--- config.mk ---
export PLATFORM = asap7
export DESIGN_NAME = icetap_capture_ctrl
export DESIGN_NICKNAME = d
export VERILOG_FILES = /design/src/rtl/icetap_capture_ctrl.sv
export SDC_FILE = /design/constraint.sdc
export NUM_CORES = 1
export LEC_CHECK = 0
export ABC_AREA = 1
export BUFFER_PORTS_ARGS = -buffer_cell BUFx4_ASAP7_75t_R
export CAP_MARGIN = 25
export CORE_ASPECT_RATIO = 1.75
export CORE_MARGIN = 1
export CORE_UTILIZATION = 56
export CORNER = TC
export CTS_CLUSTER_SIZE = 30
export DETAILED_ROUTE_END_ITERATION = 8
export PLACE_DENSITY = 0.79
export SYNTH_ARGS = -nofsm -noshare
export SYNTH_HDL_FRONTEND = slang
export SYNTH_SLANG_ARGS = --single-unit
--- constraint.sdc ---
# times in ps, capacitances in fF
create_clock -name src_clk -period 330 [get_ports src_clk]
set_clock_uncertainty 5 [all_clocks]
set_input_delay 33 -clock src_clk [delete_from_list [all_inputs] [get_ports src_clk]]
set_output_delay 33 -clock src_clk [all_outputs]
set_load 2 [all_outputs]
--- src/rtl/icetap_capture_ctrl.sv ---
// Capture sequencer for the icetap logic analyzer: walks IDLE/PRE/ARMED/POST/DONE, drives the
// capture RAM write port and the readout pointer, all in the sampled-signal clock domain.
module icetap_capture_ctrl #(
  parameter int unsigned ADDR_W = 4
) (
  input  logic              src_clk,
  input  logic              reset_,
  input  logic              cmd_valid,
  input  logic [1:0]        cmd_code,
  input  logic [ADDR_W-1:0] cmd_pre_trig,
  input  logic              store_match,
  input  logic              trigger_match,
  output logic              ram_wr_ena,
  output logic [ADDR_W-1:0] ram_wr_addr,
  input  logic              rd_start,
  input  logic              rd_next,
  output logic [ADDR_W-1:0] rd_addr,
  output logic [2:0]        status_state,
  output logic [ADDR_W-1:0] status_trig_addr
);

  typedef enum logic [2:0] {
    StIdle  = 3'd0,
    StPre   = 3'd1,
    StArmed = 3'd2,
    StPost  = 3'd3,
    StDone  = 3'd4
  } state_e;

  localparam logic [1:0] CmdArm   = 2'd1;
  localparam logic [1:0] CmdAbort = 2'd2;
  localparam logic [1:0] CmdForce = 2'd3;

  localparam logic [ADDR_W-1:0] One    = ADDR_W'(1);
  localparam logic [ADDR_W-1:0] MaxCnt = '1;

  state_e              state_q, state_d;
  logic [ADDR_W-1:0]   wr_addr_q, wr_addr_d;
  logic [ADDR_W-1:0]   rd_addr_q, rd_addr_d;
  logic [ADDR_W-1:0]   trig_addr_q, trig_addr_d;
  logic [ADDR_W-1:0]   pre_q, pre_d;
  logic [ADDR_W-1:0]   cnt_q, cnt_d;

  logic                cmd_arm, cmd_abort, cmd_force;
  logic                wr_en;
  logic [ADDR_W-1:0]   cnt_inc;
  logic [ADDR_W-1:0]   post_cnt;

  assign cmd_arm   = cmd_valid && (cmd_code == CmdArm);
  assign cmd_abort = cmd_valid && (cmd_code == CmdAbort);
  assign cmd_force = cmd_valid && (cmd_code == CmdForce);
  assign cnt_inc   = cnt_q + One;
  // Post-trigger samples still to take so the buffer ends up exactly DEPTH deep.
  assign post_cnt  = MaxCnt - pre_q;

  always_comb begin
    state_d     = state_q;
    wr_addr_d   = wr_addr_q;
    rd_addr_d   = rd_addr_q;
    trig_addr_d = trig_addr_q;
    pre_d       = pre_q;
    cnt_d       = cnt_q;
    wr_en       = 1'b0;

    // ARM and ABORT take priority over any match on the same cycle.
    if (cmd_arm) begin
      wr_addr_d = '0;
      cnt_d     = '0;
      pre_d     = cmd_pre_trig;
      state_d   = (cmd_pre_trig == '0) ? StArmed : StPre;
    end else if (cmd_abort) begin
      state_d = StIdle;
    end else begin
      case (state_q)
        StPre: begin
          if (store_match) begin
            wr_en = 1'b1;
            cnt_d = cnt_inc;
            if (cnt_inc == pre_q) state_d = StArmed;
          end
        end
        StArmed: begin
          if (trigger_match || cmd_force) begin
            wr_en       = 1'b1;
            trig_addr_d = wr_addr_q;
            cnt_d       = post_cnt;
            state_d     = (post_cnt == '0) ? StDone : StPost;
          end else if (store_match) begin
            wr_en = 1'b1;
          end
        end
        StPost: begin
          if (store_match) begin
            wr_en = 1'b1;
            cnt_d = cnt_q - One;
            if (cnt_q == One) state_d = StDone;
          end
        end
        StDone: begin
          if (rd_start) begin
            rd_addr_d = wr_addr_q;
          end else if (rd_next) begin
            rd_addr_d = rd_addr_q + One;
          end
        end
        default: ;
      endcase
    end

    if (wr_en) wr_addr_d = wr_addr_q + One;
  end

  always_ff @(posedge src_clk or negedge reset_) begin
    if (!reset_) begin
      state_q     <= StIdle;
      wr_addr_q   <= '0;
      rd_addr_q   <= '0;
      trig_addr_q <= '0;
      pre_q       <= '0;
      cnt_q       <= '0;
    end else begin
      state_q     <= state_d;
      wr_addr_q   <= wr_addr_d;
      rd_addr_q   <= rd_addr_d;
      trig_addr_q <= trig_addr_d;
      pre_q       <= pre_d;
      cnt_q       <= cnt_d;
    end
  end

  assign ram_wr_ena       = wr_en;
  assign ram_wr_addr      = wr_addr_q;
  assign rd_addr          = rd_addr_q;
  assign status_state     = state_q;
  assign status_trig_addr = trig_addr_q;

endmodule

==> flow_summary.json, run 1 <==
{
  "fmax_mhz": 3130,
  "wl_m3_um": 309,
  "wl_m2_um": 149,
  "ys_async_sr_fraction_pct": 100,
  "clock_latency_ps": 50,
  "grt_max_degree": 24,
  "post-route-util_pct": 72.7,
  "synth_area_um2": 26.9,
  "dieArea_um2": 80.8,
  "die_w_um": 7.24,
  "timing.hold.ws_ps": 15.3,
  "rows": 33,
  "drv_slew": 0,
  "cp_slowest_cell": "DFFASRHQNx1",
  "finalSetupViolations": 0,
  "synth_seq_cells": 23,
  "multi_input_area_um2": 15.4,
  "layout-drive-gt1-share_pct": 28.7,
  "crit_family": "flip-flops",
  "leakagePower_nw": 23.6,
  "fillerInstances": 271,
  "port_buffers": 28,
  "worstHoldPathType": "input pin to flop",
  "yosys.area.top_type_share_pct": 32.4,
  "grt_pass1_wl_um": 839,
  "area_growth_pct": 24.9,
  "crit_fanout": 7,
  "syn_inst": 220,
  "initial_utilization_pct": 58.2,
  "status": "finished, final reports clean",
  "holdPathStages": 3,
  "synth_warnings": 1,
  "synth_area_leader_cell": "DFFASRHQNx1",
  "period_needed_ps": 320,
  "drc": 0,
  "min_from": "cmd_pre_trig[1]",
  "io_pins": 29,
  "cts-root-buf": "BUFx2",
  "cts_tree": "done",
  "slowest_delay_ps": 85,
  "relSlewSlack_pct": 67.6,
  "m4_length_um": 31,
  "dr.first_iter.drc_count": 28,
  "synth_common_cells": "INVx1 (37), NOR2x1 (29), AO21x1 (24), DFFASRHQNx1 (23), NAND2x1 (17)",
  "crit_required_ps": 292,
  "vdd_drop_max_mv": 7.80,
  "avgSynthCellArea_um2": 0.122,
  "r2r_cells": 8,
  "seqCellArea_um2": 8.72,
  "dp_hpwl_um": 405,
  "drv_cap": 0,
  "cp.arrival_ps": 282,
  "synth_cell_types": 31,
  "min_period_over_period_pct": 96.9,
  "grt_pass1_vias": 1916,
  "rr_endpoint": "status_state[0]$_DFFE_PN0P_",
  "cts_sinks": 23,
  "p_per_area_nw_per_um2": 19500,
  "tightest_slew_ps": 104,
  "cts_buffer_depth": 2,
  "drt_wl_total_um": 501,
  "wl_per_cell_um": 1.45,
  "r2r_setup_slack_ps": 42,
  "cts_made_buffers": 3,
  "via_per_inst": 5.64,
  "htreeDepth": 1,
  "path_cells": "INVx6 > NOR2x2 > NAND2x2 > INVx4 > AO21x1 > AND2x4 > BUFx4",
  "hold_viol_final": 0,
  "vias": 1946,
  "min_to": "pre_q[1]$_DFFE_PN0P_",
  "antenna_cells": 0,
  "die_h_um": 11.2,
  "first_pass_iters": 3,
  "ys_dominant_reg_cell": "DFFASRHQNx1",
  "fin_nets": 293,
  "core_um2": 46.2,
  "crit_path_end_kind": "primary output",
  "rsz0062_at_grt": "false",
  "startpoint_type": "flop",
  "ys_seq_area_share_pct": 32.4,
  "clkTransAtPathRegs_ps": 42,
  "synth_most_common_cell": "INVx1",
  "cp.buffers_inverters": 3,
  "drtAntennaViolNets": 0,
  "tns_ps": 0,
  "reg2reg_from": "cnt_q[2]$_DFFE_PN0P_",
  "crit_type": "flop to primary output",
  "globalRouteTotalUtil_pct": 8.08,
  "yosys-top-cells-area": "DFFASRHQNx1 (32%), NOR2x1 (9.4%), AO21x1 (7.8%)",
  "grt_overflow": 0,
  "routabilityCongestion": 0.538
}
## what timing repair did
| action | CTS | global route |
|---|---|---|
| setup buffers | 3 | 2 |
| pin swaps | 1 | 1 |
| gates resized for setup | 1 | 1 |
| endpoints found under the setup margin | 1 | 1 |
| cloned | 0 | 0 |
| hold buffers | 6 | 0 |
| endpoints found under the hold margin | 27 | 0 |
## final cells by class
cell class,count,share of cell area (%)
flip-flops and latches,23,26.0
repair buffers,42,11.9
clock buffers,4,1.26
multi-input cells,144,46.0
tie cells,23,2.99
well taps,66,5.73
inverters,43,6.21
## cell families (layout without fill, tap and decap cells)
| logic type | count (synthesis) | after routing | synth area share (%) |
|---|---|---|---|
| compound gates | 60 | 60 | 24.5 |
| xor+xnor | 7 | 7 | 4.17 |
| buf+inv | 52 | 89 | 10.3 |
| flops | 23 | 23 | 32.4 |
| other cells | 1 | 23 | 0.163 |
| simple gates | 77 | 77 | 28.5 |
## tightest hold or removal path, cell delays in order
cell and delay (ps):
BUFx2 15, BUFx4 25, AO21x1 20
## how the worst max path moves through the flow
stage                                           start                     endpoint  slack, ps  depth (start not counted)
final                     status_state[2]$_DFFE_PN0P_                   ram_wr_ena         10                          7
after global routing      status_state[2]$_DFFE_PN0P_                   ram_wr_ena        0.9                          7
after CTS                 status_state[2]$_DFFE_PN0P_                   ram_wr_ena          3                          7
after detailed placement  status_state[2]$_DFFE_PN0P_  status_state[2]$_DFFE_PN0P_         42                         10
after global placement    status_state[2]$_DFFE_PN0P_  status_state[2]$_DFFE_PN0P_         47                         10
after floorplan           status_state[2]$_DFFE_PN0P_  status_state[0]$_DFFE_PN0P_         52                          9
## layout by cell type (no fill, tap or decap), types with 9 or more instances in the layout
cell and instances:
DFFASRHQNx1 23, AO21x1 23, AOI21x1 9, OAI21x1 13
NAND2x1 17, TIEHIx1 23, NOR2x1 29, BUFx4 28
BUFx2 9, INVx1 37
## registers in the layout, summed over array words and instances (netlist names)
signal / cells
status_trig_addr: 4
rd_addr: 4
status_state: 3
ram_wr_addr: 4
pre_q: 4
cnt_q: 4
## per-stage QoR
stage	instances	total power, mW	instance area [µm²]	setup WS, ps
after floorplan	242	0.508	27.9	51.7
after global placement	330	0.585	32.2	46.7
after detailed placement	330	0.589	32.2	41.8
after CTS	343	0.647	33.4	2.74
after global routing	345	0.680	33.6	0.950
final	345	0.655	33.6	10.1
## per-layer routing
layer / part of all wire [%] / up-vias / track usage, %
M7: 0 / - / 0
M6: 0 / 0 / 0
M5: 2.2 / 0 / 2.08
M4: 6.2 / 16 / 1.53
M3: 62 / 84 / 19.9
M2: 30 / 1056 / 14.9
M1: - / 790 / -
## report_power, final
| part | switching [mW] | total [mW] | internal (mW) | leakage [nW] |
|---|---|---|---|---|
| combinational | 0.243 | 0.448 | 0.205 | 19.4 |
| sequential | 0.0402 | 0.159 | 0.118 | 3.73 |
| clock | 0.0264 | 0.0485 | 0.0221 | 0.512 |
(Power assumes the default switching activity.)
==> run 2: changes to the inputs <==
--- a/config.mk
+++ b/config.mk
@@ -15,6 +15,7 @@
 export CTS_CLUSTER_SIZE = 30
 export DETAILED_ROUTE_END_ITERATION = 8
 export PLACE_DENSITY = 0.79
+export SETUP_SLACK_MARGIN = 15.0
 export SYNTH_ARGS = -nofsm -noshare
 export SYNTH_HDL_FRONTEND = slang
 export SYNTH_SLANG_ARGS = --single-unit
==> run 2 against run 1 <==
Against the previous run: via count up 2.0%; wire length grew 1.2%; utilization rose by 0.57 points; sequential share of layout area shrank 0.20 points; worst setup slack improved by 14 ps; combinational power grew 3%; final cell count up 0.87%; first-iteration DRC count shrank 21%.
==> flow_summary.json, run 2 (synthesis results as in run 1) <==
{
  "dp_hpwl_um": 405,
  "io_pins": 29,
  "final_cell_mix": "INVx1 (37), NOR2x1 (29), BUFx4 (28)",
  "area_growth_pct": 25.9,
  "timing.hold.ws_ps": 16.1,
  "min_period_over_period_pct": 92.6,
  "dp_cells": 330,
  "core_um2": 46.2,
  "clock_latency_ps": 49,
  "drv_slew": 0,
  "post-route-util_pct": 73.3,
  "cts_tree": "done",
  "crit_fanout": 3,
  "tightest_slew_ps": 103,
  "rows": 33,
  "fmax_mhz": 3270,
  "rsz0062_at_grt": "false",
  "path_cells": "INVx6 > NOR2x2 > NAND2x2 > INVx4 > AO21x1 > AND2x4 > BUFx4",
  "drtAntennaViolNets": 0,
  "initial_utilization_pct": 58.2,
  "worstHoldPathType": "input pin to flop",
  "crit_path_end_kind": "primary output",
  "crit_family": "flip-flops",
  "wl_m3_um": 308,
  "grt_pass1_vias": 1920,
  "vias": 1984,
  "die_h_um": 11.2,
  "relSlewSlack_pct": 67.7,
  "tns_ps": 0,
  "drv_cap": 0,
  "m4_length_um": 35,
  "final_common_cell": "INVx1",
  "cp_slowest_cell": "DFFASRHQNx1",
  "cts-root-buf": "BUFx2",
  "finalSetupViolations": 0,
  "die_w_um": 7.24,
  "fin_cells": 348,
  "status": "finished, final reports clean",
  "htreeDepth": 1,
  "crit_required_ps": 292,
  "leakagePower_nw": 23.9,
  "hold_viol_final": 0,
  "grt_overflow": 0,
  "wl_m2_um": 152,
  "grt_pass1_wl_um": 841,
  "dp_worst_setup_slack_ps": 41.8,
  "routabilityCongestion": 0.538,
  "dr.first_iter.drc_count": 22,
  "p_per_area_nw_per_um2": 19700,
  "port_buffers": 28,
  "via_per_inst": 5.70,
  "cts_buffer_depth": 2,
  "cp.buffers_inverters": 3,
  "clkTransAtPathRegs_ps": 42,
  "cp.arrival_ps": 267,
  "fin_nets": 296,
  "cts_made_buffers": 3,
  "antenna_cells": 0,
  "wl_per_cell_um": 1.46,
  "slowest_delay_ps": 86,
  "vdd_drop_max_mv": 8.81,
  "first_pass_iters": 2,
  "cts_sinks": 23,
  "globalRouteTotalUtil_pct": 8.05,
  "layout-drive-gt1-share_pct": 29.4,
  "crit_type": "flop to primary output",
  "startpoint_type": "flop",
  "period_needed_ps": 305,
  "drt_wl_total_um": 507,
  "grt_max_degree": 24,
  "setup_ws_ps": 24.5,
  "dieArea_um2": 80.8,
  "drc": 0
}
==> run 2: changes by cell type in the layout (fill, tap and decap cells not counted), sizes merged <==
cell and change:
BUF +3
==> run 2: through the flow <==
step | power (mW) | cell area, µm²
finish | 0.667 | 33.9
global route | 0.691 | 33.9
CTS | 0.661 | 33.7
detailed placement | 0.589 | 32.2
global placement | 0.585 | 32.2
floorplan | 0.508 | 27.9
==> run 2: power by group <==
group          leakage (nW)  switching (mW)  internal [mW]
combinational          19.7           0.246          0.214
clock                 0.512          0.0263         0.0221
sequential             3.73          0.0402          0.118
==> run 2: per-layer routing <==
layer  vias up  GRT usage, %  share of wire, %
M1         796             -                 -
M7           -             0                 0
M4          13          1.64               6.9
M6           0             0                 0
M3          96          19.7                61
M5           0          1.93               2.2
M2        1079          14.9                30
==> run 2: path summary, 6_finish.rpt <==
path                                               end  slack [ps]  depth (start not counted)                         from
max reg2reg                status_state[0]$_DFFE_PN0P_          39                         10  status_state[2]$_DFFE_PN0P_
max                                         ram_wr_ena          25                          7  status_state[2]$_DFFE_PN0P_
min in group asynchronous  status_state[1]$_DFFE_PN0P_          23                          3                       reset_
min                               pre_q[1]$_DFFE_PN0P_          16                          3              cmd_pre_trig[1]
min reg2reg                       cnt_q[3]$_DFFE_PN0P_          69                          1         cnt_q[3]$_DFFE_PN0P_
max in group asynchronous         cnt_q[2]$_DFFE_PN0P_         270                          3                       reset_
==> run 2: cell type report <==
type                            instances  area, µm²
Multi-Input combinational cell        144       15.4
Fill cell                             271       12.3
Sequential cell                        23       8.72
Timing Repair Buffer                   45       4.26
Inverter                               43       2.08
Tap cell                               66       1.92
Tie cell                               23       1.01
Clock buffer                            4      0.423
==> run 2: worst min-delay path: cells and delay by family <==
| family | cells | cell delay, ps |
|---|---|---|
| AO/OA/AOI/OAI | 1 | 20 |
| buffers and inverters | 2 | 39 |
==> run 2: repair_timing <==
item,CTS,global route
pin swaps,1,2
endpoints found under the setup margin,1,1
hold buffers,6,0
gates resized for setup,2,0
endpoints found under the hold margin,27,0
setup buffers,6,2
==> run 3: changes to the inputs <==
--- a/config.mk
+++ b/config.mk
@@ -5,7 +5,6 @@
 export SDC_FILE = /design/constraint.sdc
 export NUM_CORES = 1
 export LEC_CHECK = 0
-export ABC_AREA = 1
 export BUFFER_PORTS_ARGS = -buffer_cell BUFx4_ASAP7_75t_R
 export CAP_MARGIN = 25
 export CORE_ASPECT_RATIO = 1.75
@@ -14,7 +13,7 @@
 export CORNER = TC
 export CTS_CLUSTER_SIZE = 30
 export DETAILED_ROUTE_END_ITERATION = 8
-export PLACE_DENSITY = 0.79
+export PLACE_DENSITY = 0.8
 export SETUP_SLACK_MARGIN = 15.0
 export SYNTH_ARGS = -nofsm -noshare
 export SYNTH_HDL_FRONTEND = slang
==> run 3 against run 2 <==
Against the previous run: register-to-register slack better by 12 ps; critical path depth is 4 lower; power is 18% lower; synthesized area is 7.8% lower; maximum frequency is 2.4% higher; first-iteration DRC count is 110% higher; wire length is 0.79% higher; global-route usage is 0.47 points higher; clock power is 24% lower; combinational power is 25% lower; highest routed layer unchanged.
==> flow_summary.json, run 3 <==
{
  "rows": 32,
  "wl_per_cell_um": 1.72,
  "synth_seq_cells": 23,
  "p_seq_share_pct": 30.0,
  "drv_cap": 0,
  "first_pass_iters": 3,
  "ys_async_sr_fraction_pct": 100,
  "cts_tree": "done",
  "grt_max_degree": 24,
  "dr.first_iter.drc_count": 46,
  "period_needed_ps": 298,
  "rsz0062_at_grt": "false",
  "final_cell_mix": "BUFx4 (28), INVx1 (24), DFFASRHQNx1 (23), TIEHIx1 (23), AO21x1 (15)",
  "initial_utilization_pct": 57.8,
  "worstHoldPathType": "input pin to flop",
  "cp.arrival_ps": 260,
  "globalRouteTotalUtil_pct": 8.52,
  "switchingPower_mw": 0.235,
  "hold_viol_final": 0,
  "synth_cell_types": 37,
  "area_growth_pct": 21.9,
  "vias": 1830,
  "drtAntennaViolNets": 0,
  "clock_latency_ps": 49,
  "crit_fanout": 9,
  "syn_inst": 182,
  "dp_hpwl_um": 413,
  "min_period_over_period_pct": 90.4,
  "finalSetupViolations": 0,
  "core_um2": 42.9,
  "path_cells": "NAND2x1 > AND4x1 > BUFx4",
  "cts_sinks": 23,
  "relSlewSlack_pct": 68.5,
  "drc": 0,
  "final_common_cell": "BUFx4",
  "clkTransAtPathRegs_ps": 38,
  "drv_slew": 0,
  "leakagePower_nw": 20.3,
  "yosys.area.top_type_share_pct": 35.2,
  "timing.hold.ws_ps": 1.14,
  "htreeDepth": 1,
  "yosys-top-cells-area": "DFFASRHQNx1 (35%), AO21x1 (5.3%), AND3x1 (4.2%)",
  "tightest_slew_ps": 101,
  "slowest_delay_ps": 79,
  "ctsResizeCount": 0,
  "crit_required_ps": 292,
  "synth_most_common_cell": "INVx1",
  "grt_overflow": 0,
  "cts-root-buf": "BUFx2",
  "ys_dominant_reg_cell": "DFFASRHQNx1",
  "grt_pass1_wl_um": 820,
  "ys_seq_area_share_pct": 35.2,
  "p_int_mw": 0.313,
  "cts_buffer_depth": 2,
  "drt_wl_total_um": 511,
  "fillerInstances": 235,
  "power_frac_comb_pct": 63.3,
  "io_pins": 29,
  "tns_ps": 0,
  "crit_path_end_kind": "primary output",
  "fmax_mhz": 3350,
  "startpoint_type": "flop",
  "port_buffers": 28,
  "synth_area_leader_cell": "DFFASRHQNx1",
  "antenna_cells": 0,
  "layout-drive-gt1-share_pct": 34.8,
  "via_per_inst": 6.16,
  "swShare_pct": 43.0,
  "synth_warnings": 1,
  "die_h_um": 10.8,
  "vdd_drop_max_mv": 6.94,
  "status": "finished, final reports clean",
  "cts_made_buffers": 3,
  "fin_nets": 247,
  "die_w_um": 7.03,
  "avgSynthCellArea_um2": 0.136,
  "synth_common_cells": "INVx1 (24), DFFASRHQNx1 (23), AO21x1 (15), AND3x1 (12), AND2x2 (11)",
  "dieArea_um2": 75.9,
  "grt_pass1_vias": 1725,
  "cp_slowest_cell": "DFFASRHQNx1",
  "clkPwrFrac_pct": 6.7,
  "synth_area_um2": 24.8,
  "routabilityCongestion": 0.528,
  "crit_type": "flop to primary output",
  "p_per_area_nw_per_um2": 18100
}
==> run 3: area by class of cell <==
type                            instances  area, µm²  area share, %
Clock buffer                            4      0.292          0.964
Inverter                               26       1.25           4.15
Multi-Input combinational cell        120       13.5           44.6
Sequential cell                        23       8.72           28.8
Tap cell                               64       1.87           6.17
Tie cell                               23       1.01           3.33
Timing Repair Buffer                   37       3.60           11.9
==> run 3: power groups by stage <==
stage | clock (mW) | combinational, mW | sequential [mW]
after global routing | 0.0384 | 0.360 | 0.168
after global placement | 0 | 0.325 | 0.173
final | 0.0367 | 0.347 | 0.165
after floorplan | 0 | 0.310 | 0.141
after CTS | 0.0364 | 0.339 | 0.167
after detailed placement | 0 | 0.329 | 0.174
==> run 3: timing repair <==
| item | CTS | global route |
|---|---|---|
| pin swaps | 0 | 0 |
| cloned | 0 | 0 |
| endpoints found under the hold margin | 23 | 1 |
| setup endpoints to repair | 1 | 1 |
| hold buffers | 2 | 1 |
| setup buffers | 1 | 2 |
==> run 3: worst paths after layout <==
check	startpoint	endpoint	slack [ps]	cells after the start
max	status_state[1]$_DFFE_PN0P_	ram_wr_ena	32	3
min	cmd_pre_trig[2]	pre_q[2]$_DFFE_PN0P_	1	2
max reg2reg	status_state[0]$_DFFE_PN0P_	cnt_q[0]$_DFFE_PN0P_	51	6
min reg2reg	rd_addr[0]$_DFFE_PN0P_	rd_addr[0]$_DFFE_PN0P_	61	1
max in group asynchronous	reset_	pre_q[2]$_DFFE_PN0P_	269	3
min in group asynchronous	reset_	status_trig_addr[1]$_DFFE_PN0P_	22	3
==> run 3: critical path, delay by kind of cell, from the launching register on <==
family                 cells  cell delay [ps]
AND/OR/NAND/NOR            2               87
buffers and inverters      1               45
flip-flops                 1               79
==> run 3: per-layer routing <==
| metal | global-route usage, % | wire, µm | vias to the layer above |
|---|---|---|---|
| M2 | 14.9 | 157 | 1002 |
| M5 | 2.46 | 18 | 0 |
| M1 | - | - | 705 |
| M4 | 1.42 | 26 | 20 |
| M3 | 21.8 | 308 | 103 |
| M6 | 0 | 0 | 0 |
| M7 | 0 | 0 | - |
==> run 3: through the flow <==
step	worst slack (ps)	instance area, µm²	cells	util, %	power, mW
after CTS	15.4	30.0	294	69.9	0.542
after global placement	57.3	29.5	287	68.6	0.498
after detailed placement	50.8	29.5	287	68.6	0.503
after global routing	27.6	30.2	297	70.4	0.566
final	31.6	30.2	297	70.4	0.548
after floorplan	72.5	25.8	204	-	0.451
==> run 3: cells by family after synthesis <==
| group | synth area share (%) |
|---|---|
| xor gates and xnor gates | 5.17 |
| AOI/OAI and AO/OA | 26.8 |
| DFF | 35.2 |
| and+or+nand+nor | 22.5 |
| buffers and inverters | 10.2 |
| other | 0.176 |
